[config.mk]
export PLATFORM = ihp-sg13g2
export DESIGN_NAME = seq_alu
export DESIGN_NICKNAME = d
export VERILOG_FILES = /design/src/rtl/seq_alu.sv
export SDC_FILE = /design/constraint.sdc
export NUM_CORES = 1
export LEC_CHECK = 0
export BUFFER_PORTS_ARGS = -buffer_cell sg13g2_buf_2
export CAP_MARGIN = 20
export CORE_UTILIZATION = 50
export DETAILED_ROUTE_END_ITERATION = 6
export PLACE_DENSITY = 0.78
export SLEW_MARGIN = 25
export SYNTH_ARGS = -nofsm -noshare
export SYNTH_HDL_FRONTEND = slang
export SYNTH_SLANG_ARGS = --single-unit
export TNS_END_PERCENT = 10
[constraint.sdc]
create_clock -name clk -period 6.34 [get_ports clk]
set_clock_uncertainty 0.15 [all_clocks]
set_input_delay 1.268 -clock clk [delete_from_list [all_inputs] [get_ports clk]]
set_output_delay 1.268 -clock clk [all_outputs]
set_load 0.01 [all_outputs]
[src/rtl/seq_alu.sv]
// seq_alu: sequential ALU with one request in flight; logic/shift/compare ops, optional iterative mul/div.
// Latency: 1 cycle for single-cycle ops and divide-by-zero; WIDTH+1 cycles for MUL/MULHU/DIV/DIVU/REMU.
// Backpressure: in_ready only in IDLE; result and out_valid held in DONE until out_ready.
//
// Ports: clk (rising-edge clock), rst_n (async active-low reset),
//        in_valid/in_ready + alu_ctrl/inp1/inp2 (request), out_valid/out_ready + result (response).
// Build option: define SEQ_ALU_MULDIV_EN to include the shift-add multiplier and restoring divider.
// Without it, codes 1011-1111 return 0 with latency 1.
module seq_alu #(
    parameter int WIDTH = 32
) (
    input  logic             clk,
    input  logic             rst_n,
    input  logic             in_valid,
    output logic             in_ready,
    input  logic [3:0]       alu_ctrl,
    input  logic [WIDTH-1:0] inp1,
    input  logic [WIDTH-1:0] inp2,
    output logic             out_valid,
    input  logic             out_ready,
    output logic [WIDTH-1:0] result
);
    localparam int SHW = $clog2(WIDTH);

    localparam logic [3:0] OP_AND  = 4'b0000;
    localparam logic [3:0] OP_OR   = 4'b0001;
    localparam logic [3:0] OP_ADD  = 4'b0010;
    localparam logic [3:0] OP_SLL  = 4'b0011;
    localparam logic [3:0] OP_XOR  = 4'b0100;
    localparam logic [3:0] OP_SUB  = 4'b0101;
    localparam logic [3:0] OP_SLTU = 4'b0110;
    localparam logic [3:0] OP_SLT  = 4'b0111;
    localparam logic [3:0] OP_SRL  = 4'b1000;
    localparam logic [3:0] OP_SRA  = 4'b1001;
    localparam logic [3:0] OP_NOR  = 4'b1010;

    typedef enum logic [1:0] {
        IDLE = 2'd0,
        BUSY = 2'd1,
        DONE = 2'd2
    } state_t;

    state_t           state_q, state_d;
    logic [WIDTH-1:0] result_q, result_d;
    logic [SHW-1:0]   shamt;
    logic [WIDTH-1:0] alu_res;

    assign in_ready  = (state_q == IDLE);
    assign out_valid = (state_q == DONE);
    assign result    = result_q;
    assign shamt     = inp2[SHW-1:0];

    // Single-cycle datapath; unlisted codes (mul/div space) fall to zero.
    always_comb begin
        alu_res = '0;
        case (alu_ctrl)
            OP_AND:  alu_res = inp1 & inp2;
            OP_OR:   alu_res = inp1 | inp2;
            OP_ADD:  alu_res = inp1 + inp2;
            OP_SLL:  alu_res = inp1 << shamt;
            OP_XOR:  alu_res = inp1 ^ inp2;
            OP_SUB:  alu_res = inp1 - inp2;
            OP_SLTU: alu_res = {{(WIDTH-1){1'b0}}, (inp1 < inp2)};
            OP_SLT:  alu_res = {{(WIDTH-1){1'b0}}, ($signed(inp1) < $signed(inp2))};
            OP_SRL:  alu_res = inp1 >> shamt;
            OP_SRA:  alu_res = $unsigned($signed(inp1) >>> shamt);
            OP_NOR:  alu_res = ~(inp1 | inp2);
            default: alu_res = '0;
        endcase
    end

`ifdef SEQ_ALU_MULDIV_EN
    localparam logic [3:0] OP_MUL   = 4'b1011;
    localparam logic [3:0] OP_MULHU = 4'b1100;
    localparam logic [3:0] OP_DIV   = 4'b1101;
    localparam logic [3:0] OP_DIVU  = 4'b1110;
    localparam logic [3:0] OP_REMU  = 4'b1111;

    logic [3:0]       op_q, op_d;
    logic             neg_q, neg_d;     // DIV quotient needs negating at the end
    logic [WIDTH-1:0] m_q, m_d;         // multiplicand or divisor
    logic [WIDTH-1:0] hi_q, hi_d;       // product high half / partial remainder
    logic [WIDTH-1:0] lo_q, lo_d;       // multiplier->product low half / dividend->quotient
    logic [SHW-1:0]   cnt_q, cnt_d;

    logic             div_by_zero;
    logic [WIDTH-1:0] abs1, abs2;
    logic [WIDTH:0]   mul_sum, div_sh, div_diff;
    logic             div_ge;
    logic [WIDTH-1:0] iter_hi, iter_lo, quot;

    assign div_by_zero = ((alu_ctrl == OP_DIV) || (alu_ctrl == OP_DIVU) || (alu_ctrl == OP_REMU))
                         && (inp2 == '0);
    // Magnitude of the most-negative value is 2^(WIDTH-1), which is still exact unsigned.
    assign abs1 = inp1[WIDTH-1] ? -inp1 : inp1;
    assign abs2 = inp2[WIDTH-1] ? -inp2 : inp2;

    // Shift-add multiply step: add multiplicand on LSB, shift {carry,hi,lo} right.
    assign mul_sum  = {1'b0, hi_q} + (lo_q[0] ? {1'b0, m_q} : '0);
    // Restoring divide step: bring next dividend bit into the remainder, subtract if it fits.
    assign div_sh   = {hi_q, lo_q[WIDTH-1]};
    assign div_diff = div_sh - {1'b0, m_q};
    assign div_ge   = ~div_diff[WIDTH];

    always_comb begin
        iter_hi = '0;
        iter_lo = '0;
        if ((op_q == OP_MUL) || (op_q == OP_MULHU)) begin
            iter_hi = mul_sum[WIDTH:1];
            iter_lo = {mul_sum[0], lo_q[WIDTH-1:1]};
        end else begin
            iter_hi = div_ge ? div_diff[WIDTH-1:0] : div_sh[WIDTH-1:0];
            iter_lo = {lo_q[WIDTH-2:0], div_ge};
        end
    end

    assign quot = neg_q ? -iter_lo : iter_lo;
`endif

    always_comb begin
        state_d  = state_q;
        result_d = result_q;
`ifdef SEQ_ALU_MULDIV_EN
        op_d  = op_q;
        neg_d = neg_q;
        m_d   = m_q;
        hi_d  = hi_q;
        lo_d  = lo_q;
        cnt_d = cnt_q;
`endif
        case (state_q)
            IDLE: begin
                if (in_valid) begin
                    state_d  = DONE;
                    result_d = alu_res;
`ifdef SEQ_ALU_MULDIV_EN
                    if (div_by_zero) begin
                        result_d = (alu_ctrl == OP_REMU) ? inp1 : '1;
                    end else if (alu_ctrl >= OP_MUL) begin
                        state_d = BUSY;
                        op_d    = alu_ctrl;
                        cnt_d   = '0;
                        hi_d    = '0;
                        neg_d   = 1'b0;
                        case (alu_ctrl)
                            OP_MUL, OP_MULHU: begin
                                m_d  = inp1;
                                lo_d = inp2;
                            end
                            OP_DIV: begin
                                m_d   = abs2;
                                lo_d  = abs1;
                                neg_d = inp1[WIDTH-1] ^ inp2[WIDTH-1];
                            end
                            default: begin
                                m_d  = inp2;
                                lo_d = inp1;
                            end
                        endcase
                    end
`endif
                end
            end
            BUSY: begin
`ifdef SEQ_ALU_MULDIV_EN
                hi_d  = iter_hi;
                lo_d  = iter_lo;
                cnt_d = cnt_q + SHW'(1);
                // Last step: load the result straight from this step's outputs.
                if (cnt_q == SHW'(WIDTH - 1)) begin
                    state_d = DONE;
                    case (op_q)
                        OP_MUL:   result_d = iter_lo;
                        OP_MULHU: result_d = iter_hi;
                        OP_DIV:   result_d = quot;
                        OP_DIVU:  result_d = iter_lo;
                        default:  result_d = iter_hi;
                    endcase
                end
`else
                state_d = IDLE;
`endif
            end
            DONE: begin
                if (out_ready) state_d = IDLE;
            end
            default: state_d = IDLE;
        endcase
    end

    always_ff @(posedge clk or negedge rst_n) begin
        if (!rst_n) begin
            state_q  <= IDLE;
            result_q <= '0;
`ifdef SEQ_ALU_MULDIV_EN
            op_q  <= '0;
            neg_q <= 1'b0;
            m_q   <= '0;
            hi_q  <= '0;
            lo_q  <= '0;
            cnt_q <= '0;
`endif
        end else begin
            state_q  <= state_d;
            result_q <= result_d;
`ifdef SEQ_ALU_MULDIV_EN
            op_q  <= op_d;
            neg_q <= neg_d;
            m_q   <= m_d;
            hi_q  <= hi_d;
            lo_q  <= lo_d;
            cnt_q <= cnt_d;
`endif
        end
    end
endmodule

Word level (Yosys, flattened, before mapping)
Cells that the tools add are included.
W data, S select, Z words.
{"block": "word_totals", "regBits": 34, "latch_bits": 0, "ramBits": 0, "rom_bits": 0, "in_bits": 72, "memories": 0}
{"block": "classes", "n_addsub": 2, "n_mul": 0, "n_div": 0, "order_cmp": 2, "n_eq_ne": 13, "shifts": 3, "n_mux": 4, "bitwise_logic": 4, "reduce_logical": 4}
{"op": "$pmux W32 S11", "n": 1}
{"op": "$lt A32 B32 Y1", "n": 2}
{"op": "$add A32 B32 Y32", "n": 1}
{"op": "$and A32 B32 Y32", "n": 1}
{"op": "$not A32 Y32", "n": 1}
{"op": "$or A32 B32 Y32", "n": 1}
{"op": "$shl A32 B5 Y32", "n": 1}
{"op": "$shr A32 B5 Y32", "n": 1}
{"op": "$sshr A32 B5 Y32", "n": 1}
{"op": "$sub A32 B32 Y32", "n": 1}
{"op": "$xor A32 B32 Y32", "n": 1}
{"op": "$eq A4 B3 Y1 const B", "n": 4}
{"op": "$eq A4 B4 Y1 const B", "n": 3}
{"op": "$eq A4 B2 Y1 const B", "n": 2}
{"op": "$eq A4 B1 Y1 const B", "n": 1}
{"op": "$logic_not A4 Y1", "n": 1}
{"op": "$mux W2", "n": 2}
{"op": "$pmux W2 S2", "n": 1}
{"op": "$reduce_and A2 Y1", "n": 2}
{"op": "$eq A2 B2 Y1 const B", "n": 1}
{"op": "$logic_not A2 Y1", "n": 1}
{"op": "$ne A2 B1 Y1 const B", "n": 1}
{"op": "$ne A2 B2 Y1 const B", "n": 1}

Logic depth before layout (Yosys ltp)
Gate-level depths: netlist (run 1).
{"block": "logic_depth", "depth_word": 3, "mapped_depth": 18, "depth_no_buf": 13}

Least setup slack after synthesis (run 1)
No wires, ideal clock.
{"block": "synth_path", "path_type": "input -> register", "startpoint": "input port inp2[0]", "endpoint": "register result_q[20] (netlist: result[20])", "setup_ps": 122, "arrival_time_ps": 2998, "t_required_ps": 6068, "path_slack_ps": 3070, "stages": 17, "path_cell_list": "buf_16 > a21o_1 > a221oi_1 > o21ai_1 > buf_4 > nand4_1 > nand4_1 > buf_4 > a21oi_2 > a21oi_1 > a221oi_1 > buf_2 > o21ai_1 > a221oi_1 > xor2_1 > a21oi_2 > a21oi_2"}
{"block": "synth_between", "elab_chain_len": 2}
{"item": "start: declaration", "line_no": "18", "source": "input logic [WIDTH-1:0] inp2,"}
{"item": "$sub A32 B32 Y32 (tied with other cells)", "line_no": "62", "source": "OP_SUB: alu_res = inp1 - inp2;"}
{"item": "$pmux W32 S11 (*)", "line_no": "56", "source": "case (alu_ctrl)"}
{"item": "end signal: assignment", "line_no": "205", "source": "result_q <= result_d;"}
{"item": "end: declaration", "line_no": "44", "source": "logic [WIDTH-1:0] result_q, result_d;"}
Every way passes the cells marked *; elsewhere a longest branch is shown, timed or not.
A chain may end at the register's enable or synchronous reset.

Final worst setup path (run 1)
{"block": "layout_path", "startpoint": "input port inp1[3]", "endpoint": "register result_q[30] (netlist: result[30])"}
{"block": "layout_between", "elab_chain_len": 2}
{"item": "start: declaration", "line_no": "17", "source": "input logic [WIDTH-1:0] inp1,"}
{"item": "$sub A32 B32 Y32 (tied with other cells)", "line_no": "62"}
{"item": "$pmux W32 S11 (*)", "line_no": "56"}
Marked as above.

==> results of run 1 <==
## power breakdown
group,internal (W),switching (W)
logic,0.000214,0.000337
registers,0.000344,0.0000163
clock network,0.000108,0.0000772
total,0.000665,0.000430
## logic make-up (layout without fill, tap and decap cells)
family / after synthesis / in the layout
mux: 106 / 106
compound gates: 502 / 502
flops: 33 / 33
buf+inv: 287 / 363
simple gates: 624 / 624
xor+xnor: 61 / 61
## critical path: stages
cell      delay (ns)
buf_2           0.06
buf_1           0.15
nor2b_2         0.19
a21o_1          0.14
a21oi_1         0.07
a221oi_1        0.55
nand4_1         0.36
nand4_1         0.19
a221oi_1        0.24
o21ai_1         0.13
nand3_1         0.20
nand2_1         0.07
o21ai_1         0.06
a221oi_1        0.17
a21oi_1         0.06
## cell usage after synthesis, drive strengths merged (7+ instances only)
master	instances	area [µm²]
a21o	36	457
a21oi	153	1400
a221oi	69	1000
a22oi	46	499
and2	19	172
and3	7	88.9
buf	193	1740
dfrbpq	33	1620
inv	94	519
mux2	105	1910
nand2	156	1130
nand2b	29	263
nand3	40	363
nand4	15	163
nor2	251	1830
nor2b	25	234
nor3	35	325
nor4	12	131
o21ai	198	1800
or2	18	163
xnor2	34	494
xor2	27	392
## flip-flops by register name (all words and copies together) (netlist names)
signal   cells
result      32
state_q      1
## final timing paths
path	endpoint	slack (ns)	depth (start not counted)	from
max in group asynchronous	result[7]	4.29	3	rst_n
setup reg to reg	result[20]	4.47	11	state_q[1]
min in group asynchronous	result[0]	1.17	1	rst_n
hold / removal	result[17]	0.14	2	result[17]
hold reg to reg	result[17]	0.14	2	result[17]
setup / recovery	result[30]	2.33	15	inp1[3]
## metrics by stage
step | utilization, % | total power [W] | hold slack [ns] | area (µm²)
2_1_floorplan | - | 0.000744 | 0.138 | 17000
3_3_place_gp | 51.7 | 0.000886 | 0.121 | 17200
3_5_place_dp | 51.7 | 0.000898 | 0.127 | 17200
5_1_grt | 52.5 | 0.00116 | 0.153 | 17500
4_1_cts | 52.5 | 0.00109 | 0.136 | 17500
6_report | 52.5 | 0.00110 | 0.137 | 17500
## metal layers
metal	wire (µm)	vias to the layer above	GRT usage [%]
Metal2	20400	5476	31.3
Metal3	22500	944	21.6
Metal1	-	5716	-
Metal4	6240	53	1.51
Metal5	708	-	0.283
## layout make-up
type,instances,area [µm²],area share (%)
clock buffer,9,212,1.21
inverter,94,519,2.97
clock inverter,7,38.1,0.218
multi-input combinational,1293,13100,74.8
timing repair buffer,253,2030,11.6
sequential,33,1620,9.24
==> results.sh, run 1 <==
export IMPL_drcViolationCount=0
export IMPL_drive_gt1_share_pct=7.46
export IMPL_hold_violations=0
export IMPL_cts_resized=0
export IMPL_clock_path_buffers=2
export IMPL_place_congestion=0.653
export IMPL_status="finished, final reports clean"
export IMPL_hold_buffers=0
export IMPL_io_pins=106
export IMPL_n_fill_cell=2104
export IMPL_max_freq_mhz=249
export IMPL_vias_per_cell=7.22
export IMPL_synth_seq_cells=33
export IMPL_grt_max_degree=9
export IMPL_drv_fanout=0
export IMPL_synth_comb_area_leader="compound AO/OA/AOI/OAI gates"
export IMPL_clkSinkCount=33
export IMPL_cp_max_fo=8
export IMPL_min_period_ns=4.01
export IMPL_vias=12200
export IMPL_hp_class="register to register"
export IMPL_syn_area_mm2=0.0170
export IMPL_rsz0062_at_grt="false"
export IMPL_setup_tns_ns=0
export IMPL_die_w_um=219
export IMPL_cp_start_kind="input port"
export IMPL_ys_types=36
export IMPL_avgRoutedWirePerCell_um=29.5
export IMPL_cts_setup_buffers=0
export IMPL_cts_tree="built"
export IMPL_grt_usage_pct=13.4
export IMPL_cap_viol_max_count=0
export IMPL_setup_viol=0
export IMPL_root_buffer="buf_8"
export IMPL_slew_headroom_pct=74.2
export IMPL_ant_nets=0
export IMPL_syn_instance_count=1613
export IMPL_cp_arrival_ns=3.91
export IMPL_synth_warnings=1
export IMPL_num_rows=48
export IMPL_antenna_found_initial=0
export IMPL_dp_cells=1673
export IMPL_syn_to_final_growth_pct=3.18
export IMPL_grt_overflow=0
export IMPL_place_ws_ns=2.24
export IMPL_synth_simple_area_share_pct=30.1
export IMPL_dieArea_mm2=0.0480
export IMPL_worst_pin_slew_ns=0.647
export IMPL_num_tap_cells=0
export IMPL_final_common_cell="nor2_1"
export IMPL_cp_required_ns=6.25
export IMPL_mostFrequentLayoutCells="nor2_1, o21ai_1, nand2_1"
export IMPL_hpwl_um=41800
export IMPL_antenna_cells=0
export IMPL_path_clk_slew_ns=0.03
export IMPL_synth_compound_area_share_pct=30.4
export IMPL_port_buffers=105
export IMPL_synth_seq_area_share_pct=9.53
export IMPL_synth_xor_area_share_pct=5.22
export IMPL_die_h_um=219
export IMPL_worstSetupPathType="input port to register"
export IMPL_totalWireLength_um=49900
export IMPL_synth_nets=1685
export IMPL_nNetsFinal=1756
export IMPL_drt_iter0_markers=1251
export IMPL_grt_pass1_vias=11300
export IMPL_total_leakage_power_nw=1050
export IMPL_synth_mux_area_share_pct=11.5
export IMPL_irDropWorstVdd_mv=1.09
export IMPL_fin_crit_sh_pct=63.2
export IMPL_powerDensity_mw_per_mm2=62.7
export IMPL_synthFlopType="dfrbpq_1"
export IMPL_drv_slew=0
export IMPL_coreArea_mm2=0.0334
export IMPL_cts_buffers=9
export IMPL_postSynthAreaPerCell_um2=10.5
export IMPL_cp_end_kind="register"
export IMPL_setup_ws_ns=2.33
export IMPL_dr_pass1_iters=5
export IMPL_grt_pass1_wl_um=75400
export IMPL_htreeDepth=3
export IMPL_initial_core_util_pct=50.8
export IMPL_instances_no_fill=1689
export IMPL_clock_latency_ns=0.18
Power figures use the tool's default switching activity.
==> run 2: changes to the inputs <==
PLACE_DENSITY = 0.81   (was 0.78)
clock period = 3.31 ns   (was 6.34 ns; I/O delays follow)
==> results.sh, run 2 (same netlist as run 1, synthesis figures left out) <==
export IMPL_status="finished, final reports clean"
export IMPL_total_leakage_power_nw=1050
export IMPL_vias=12600
export IMPL_num_rows=48
export IMPL_power_switching_w=0.000833
export IMPL_antenna_found_initial=0
export IMPL_cp_arrival_ns=2.91
export IMPL_grt_usage_pct=13.6
export IMPL_grt_max_degree=9
export IMPL_dr_pass1_iters=5
export IMPL_grt_overflow=0
export IMPL_initial_core_util_pct=50.8
export IMPL_die_h_um=219
export IMPL_p_sw_share_pct=39.4
export IMPL_totalWireLength_um=50600
export IMPL_drt_iter0_markers=1364
export IMPL_cp_end_kind="register"
export IMPL_critical_path_max_stage_delay_ns=0.31
export IMPL_cts_tree="built"
export IMPL_cp_start_kind="input port"
export IMPL_min_period_ns=3.01
export IMPL_intPower_w=0.00128
export IMPL_cp_slowest_cell="a221oi_1"
export IMPL_grt_pass1_vias=11400
export IMPL_clock_latency_ns=0.18
export IMPL_grt_pass1_wl_um=77000
export IMPL_place_congestion=0.604
export IMPL_clockPowerShare_pct=16.8
export IMPL_htreeDepth=3
export IMPL_avgRoutedWirePerCell_um=29.6
export IMPL_cts_resized=0
export IMPL_dieArea_mm2=0.0480
export IMPL_routed_wl_metal3_um=22600
export IMPL_max_freq_mhz=332
export IMPL_powerDensity_mw_per_mm2=120
export IMPL_die_w_um=219
export IMPL_root_buffer="buf_8"
export IMPL_n_fill_cell=2081
export IMPL_drv_slew=0
export IMPL_hp_class="register to register"
export IMPL_ant_nets=0
export IMPL_cap_viol_max_count=0
export IMPL_largest_register_ffs=32
export IMPL_drive_gt1_share_pct=7.56
export IMPL_crit_chain="buf_2 > buf_1 > a22oi_1 > and2_1 > o21ai_1 > nand4_1 > nand4_1 > buf_1 > a21oi_2 > a21oi_1 > a221oi_1 > o21ai_1 > a221oi_1 > xor2_1 > a21oi_2 > a21oi_2"
export IMPL_nNetsFinal=1774
export IMPL_coreArea_mm2=0.0334
export IMPL_cp_required_ns=3.21
export IMPL_clock_path_buffers=2
export IMPL_rsz0062_at_grt="false"
export IMPL_slew_headroom_pct=79.6
export IMPL_pwr_share_seq_pct=32.6
export IMPL_setup_tns_ns=0
export IMPL_pwr_share_comb_pct=50.6
export IMPL_irDropWorstVdd_mv=3.60
export IMPL_dr_wl_metal4_um=6370
export IMPL_clkSinkCount=33
export IMPL_syn_to_final_growth_pct=3.98
export IMPL_io_pins=106
export IMPL_port_buffers=105
export IMPL_hold_violations=0
export IMPL_antenna_cells=0
export IMPL_worst_pin_slew_ns=0.512
export IMPL_fin_crit_sh_pct=90.9
export IMPL_vias_per_cell=7.38
export IMPL_drv_fanout=0
export IMPL_hold_ws_ns=0.136
export IMPL_cts_buffers=9
export IMPL_setup_viol=0
export IMPL_path_clk_slew_ns=0.03
export IMPL_mostFrequentLayoutCells="nor2_1, o21ai_1, buf_1"
export IMPL_worstSetupPathType="input port to register"
export IMPL_cp_max_fo=8
export IMPL_final_common_cell="nor2_1"
export IMPL_hold_buffers=0
export IMPL_wl_metal2_um=21200
export IMPL_cp_common_cell="a21oi_2"
export IMPL_drcViolationCount=0
export IMPL_hpwl_um=42500
export IMPL_num_tap_cells=0
==> run 2: cell types whose count changed in the layout (fill, tap and decap cells not counted), sizes merged <==
cell	before	now
buf	262	280
==> run 2: power groups by stage <==
stage | Sequential [W] | Clock (W) | Combinational, W
6_report | 0.000689 | 0.000355 | 0.00107
5_1_grt | 0.000697 | 0.000377 | 0.00115
4_1_cts | 0.000691 | 0.000356 | 0.00104
3_5_place_dp | 0.000694 | 0 | 0.00103
3_3_place_gp | 0.000692 | 0 | 0.00101
2_1_floorplan | 0.000710 | 0 | 0.000715
==> run 2: cell type report <==
class	instances	area (µm²)	share of cell area, %
sequential	33	1620	9.17
inverter	94	519	2.94
clock buffer	9	212	1.20
multi-input combinational	1293	13100	74.2
clock inverter	7	38.1	0.216
timing repair buffer	271	2160	12.3
==> run 2: worst paths after layout <==
check	from	endpoint	slack, ns	cells after the start
min	result[24]	result[24]	0.14	2
min in group asynchronous	rst_n	result[23]	0.57	1
max reg2reg	state_q[1]	result[20]	1.53	11
min reg2reg	result[24]	result[24]	0.14	2
max in group asynchronous	rst_n	state_q[1]	1.88	3
max	inp1[6]	result[20]	0.30	16
==> run 2: metrics by stage <==
step,total power [W],instances,utilization (%),cell area (µm²),setup slack [ns]
floorplan,0.00142,1613,-,17000,0.646
global placement,0.00170,1689,52.1,17400,0.244
detailed placement,0.00173,1689,52.1,17400,0.0595
CTS,0.00209,1705,52.8,17600,0.249
global route,0.00223,1707,52.9,17600,0.0988
finish,0.00211,1707,52.9,17600,0.300
==> run 2: critical path: cells and delay by family <==
family / cells / cell delay, ns
simple gates: 3 / 0.33
compound gates: 9 / 1.36
buf+inv: 3 / 0.39
xor+xnor: 1 / 0.16
==> run 2: what timing repair did <==
item,in CTS,in global routing
endpoints found under the setup margin,0,1
hold endpoints to repair,0,0
setup buffers,0,2
==> run 2: layer usage <==
| metal | share of wire (%) | GRT usage [%] | vias up |
|---|---|---|---|
| Metal1 | - | - | 5775 |
| Metal2 | 42 | 32.4 | 5715 |
| Metal3 | 45 | 21.6 | 1042 |
| Metal4 | 13 | 1.72 | 71 |
| Metal5 | 0.85 | 0.0654 | - |
==> run 3: changes to the inputs <==
ABC_CLOCK_PERIOD_IN_PS = 3310   (was unset)
MAX_ROUTING_LAYER = Metal4   (was unset)
==> results.sh, run 3 (same netlist as run 1, synthesis figures left out) <==
export IMPL_root_buffer="buf_8"
export IMPL_grt_overflow=0
export IMPL_clock_latency_ns=0.18
export IMPL_rsz0062_at_grt="false"
export IMPL_clock_path_buffers=2
export IMPL_hold_violations=0
export IMPL_place_congestion=0.770
export IMPL_dr_pass1_iters=5
export IMPL_drv_fanout=0
export IMPL_num_rows=48
export IMPL_htreeDepth=3
export IMPL_hp_class="register to register"
export IMPL_io_pins=106
export IMPL_cp_max_fo=7
export IMPL_cp_slowest_cell="a221oi_1"
export IMPL_setup_viol=0
export IMPL_total_leakage_power_nw=1050
export IMPL_cp_arrival_ns=2.93
export IMPL_cp_start_kind="input port"
export IMPL_drv_slew=0
export IMPL_path_clk_slew_ns=0.03
export IMPL_coreArea_mm2=0.0334
export IMPL_cp_end_kind="register"
export IMPL_irDropWorstVdd_mv=3.62
export IMPL_wl_metal2_um=20900
export IMPL_worst_pin_slew_ns=0.500
export IMPL_port_buffers=105
export IMPL_routed_top_layer="Metal4"
export IMPL_syn_to_final_growth_pct=3.98
export IMPL_vias_per_cell=7.39
export IMPL_fin_crit_sh_pct=91.4
export IMPL_grt_pass1_vias=11500
export IMPL_antenna_cells=0
export IMPL_setup_tns_ns=0
export IMPL_nNetsFinal=1774
export IMPL_grt_usage_pct=18.9
export IMPL_worstSetupPathType="input port to register"
export IMPL_ant_nets=0
export IMPL_largest_register_ffs=32
export IMPL_final_common_cell="nor2_1"
export IMPL_totalWireLength_um=50600
export IMPL_grt_pass1_wl_um=77300
export IMPL_antenna_found_initial=0
export IMPL_drive_gt1_share_pct=7.56
export IMPL_cts_resized=0
export IMPL_initial_core_util_pct=50.8
export IMPL_num_tap_cells=0
export IMPL_placed_area_mm2=0.0174
export IMPL_status="finished, final reports clean"
export IMPL_n_fill_cell=2081
export IMPL_multi_input_area_mm2=0.0131
export IMPL_powerDensity_mw_per_mm2=120
export IMPL_max_freq_mhz=331
export IMPL_avgRoutedWirePerCell_um=29.7
export IMPL_cts_tree="built"
export IMPL_drcViolationCount=0
export IMPL_cap_viol_max_count=0
export IMPL_die_w_um=219
export IMPL_dr_wl_metal4_um=6760
export IMPL_cts_buffers=9
export IMPL_slew_headroom_pct=80.1
export IMPL_critical_path_max_stage_delay_ns=0.32
export IMPL_cp_required_ns=3.21
export IMPL_dieArea_mm2=0.0480
export IMPL_ff_latch_area_mm2=0.00162
export IMPL_hpwl_um=42500
export IMPL_routed_wl_metal3_um=22900
export IMPL_clkSinkCount=33
export IMPL_die_h_um=219
export IMPL_grt_max_degree=9
export IMPL_design_area_mm2=0.0176
export IMPL_mostFrequentLayoutCells="nor2_1, o21ai_1, buf_1"
export IMPL_crit_chain="buf_2 > buf_1 > nor2b_1 > a221oi_1 > o21ai_1 > a221oi_1 > buf_1 > a21o_1 > a21oi_1 > o21ai_1 > nand2_1 > a21oi_1 > a21oi_1 > mux2_1 > a221oi_1 > a21oi_1"
export IMPL_min_period_ns=3.02
export IMPL_drt_iter0_markers=1416
export IMPL_vias=12600
export IMPL_cp_common_cell="a21oi_1"
-- run 3: cell counts in the layout (fill, tap and decap cells not counted) --
No cell type changed its count.
-- run 3: through the flow --
step / utilization (%) / instances / hold slack [ns] / setup slack, ns / total power (W)
after floorplan: - / 1613 / 0.138 / 0.646 / 0.00142
after global placement: 52.1 / 1689 / 0.123 / 0.244 / 0.00170
after CTS: 52.8 / 1705 / 0.140 / 0.249 / 0.00209
after detailed placement: 52.1 / 1689 / 0.131 / 0.0595 / 0.00173
final: 52.9 / 1707 / 0.136 / 0.285 / 0.00211
after global routing: 52.9 / 1707 / 0.148 / 0.0987 / 0.00223
-- run 3: what timing repair did --
action | 4_1_cts | 5_1_grt
setup buffers | 0 | 2
hold endpoints to repair | 0 | 0
hold buffers | 0 | 0
setup endpoints to repair | 0 | 1
-- run 3: power breakdown --
group          switching [W]  internal [W]
Combinational       0.000658      0.000415
Sequential         0.0000306      0.000659
Clock               0.000144      0.000206
Total               0.000833       0.00128
-- run 3: critical path, delay by kind of cell --
kind / cells / cell delay (ns)
compound gates: 10 / 1.52
simple gates: 2 / 0.17
buf+inv: 3 / 0.42
mux: 1 / 0.14
-- run 3: final timing paths --
check                      startpoint    endpoint  slack [ns]  cells past startpoint
min                        result[24]  result[24]        0.14                      2
max reg2reg                state_q[1]  result[20]        1.53                     11
max                           inp1[3]  result[21]        0.29                     16
max in group asynchronous       rst_n  state_q[1]        1.88                      3
min reg2reg                result[24]  result[24]        0.14                      2
min in group asynchronous       rst_n  result[23]        0.57                      1
-- run 3: layout make-up --
type / count / area share [%]
clock buffer: 9 / 1.20
clock inverter: 7 / 0.216
inverter: 94 / 2.94
multi-input combinational: 1293 / 74.2
sequential: 33 / 9.17
timing repair buffer: 271 / 12.3
-- run 3: routing by layer --
metal | track usage, % | up-vias
Metal4 | 1.84 | 0
Metal5 | - | -
Metal2 | 32.4 | 5731
Metal1 | - | 5763
Metal3 | 21.6 | 1122
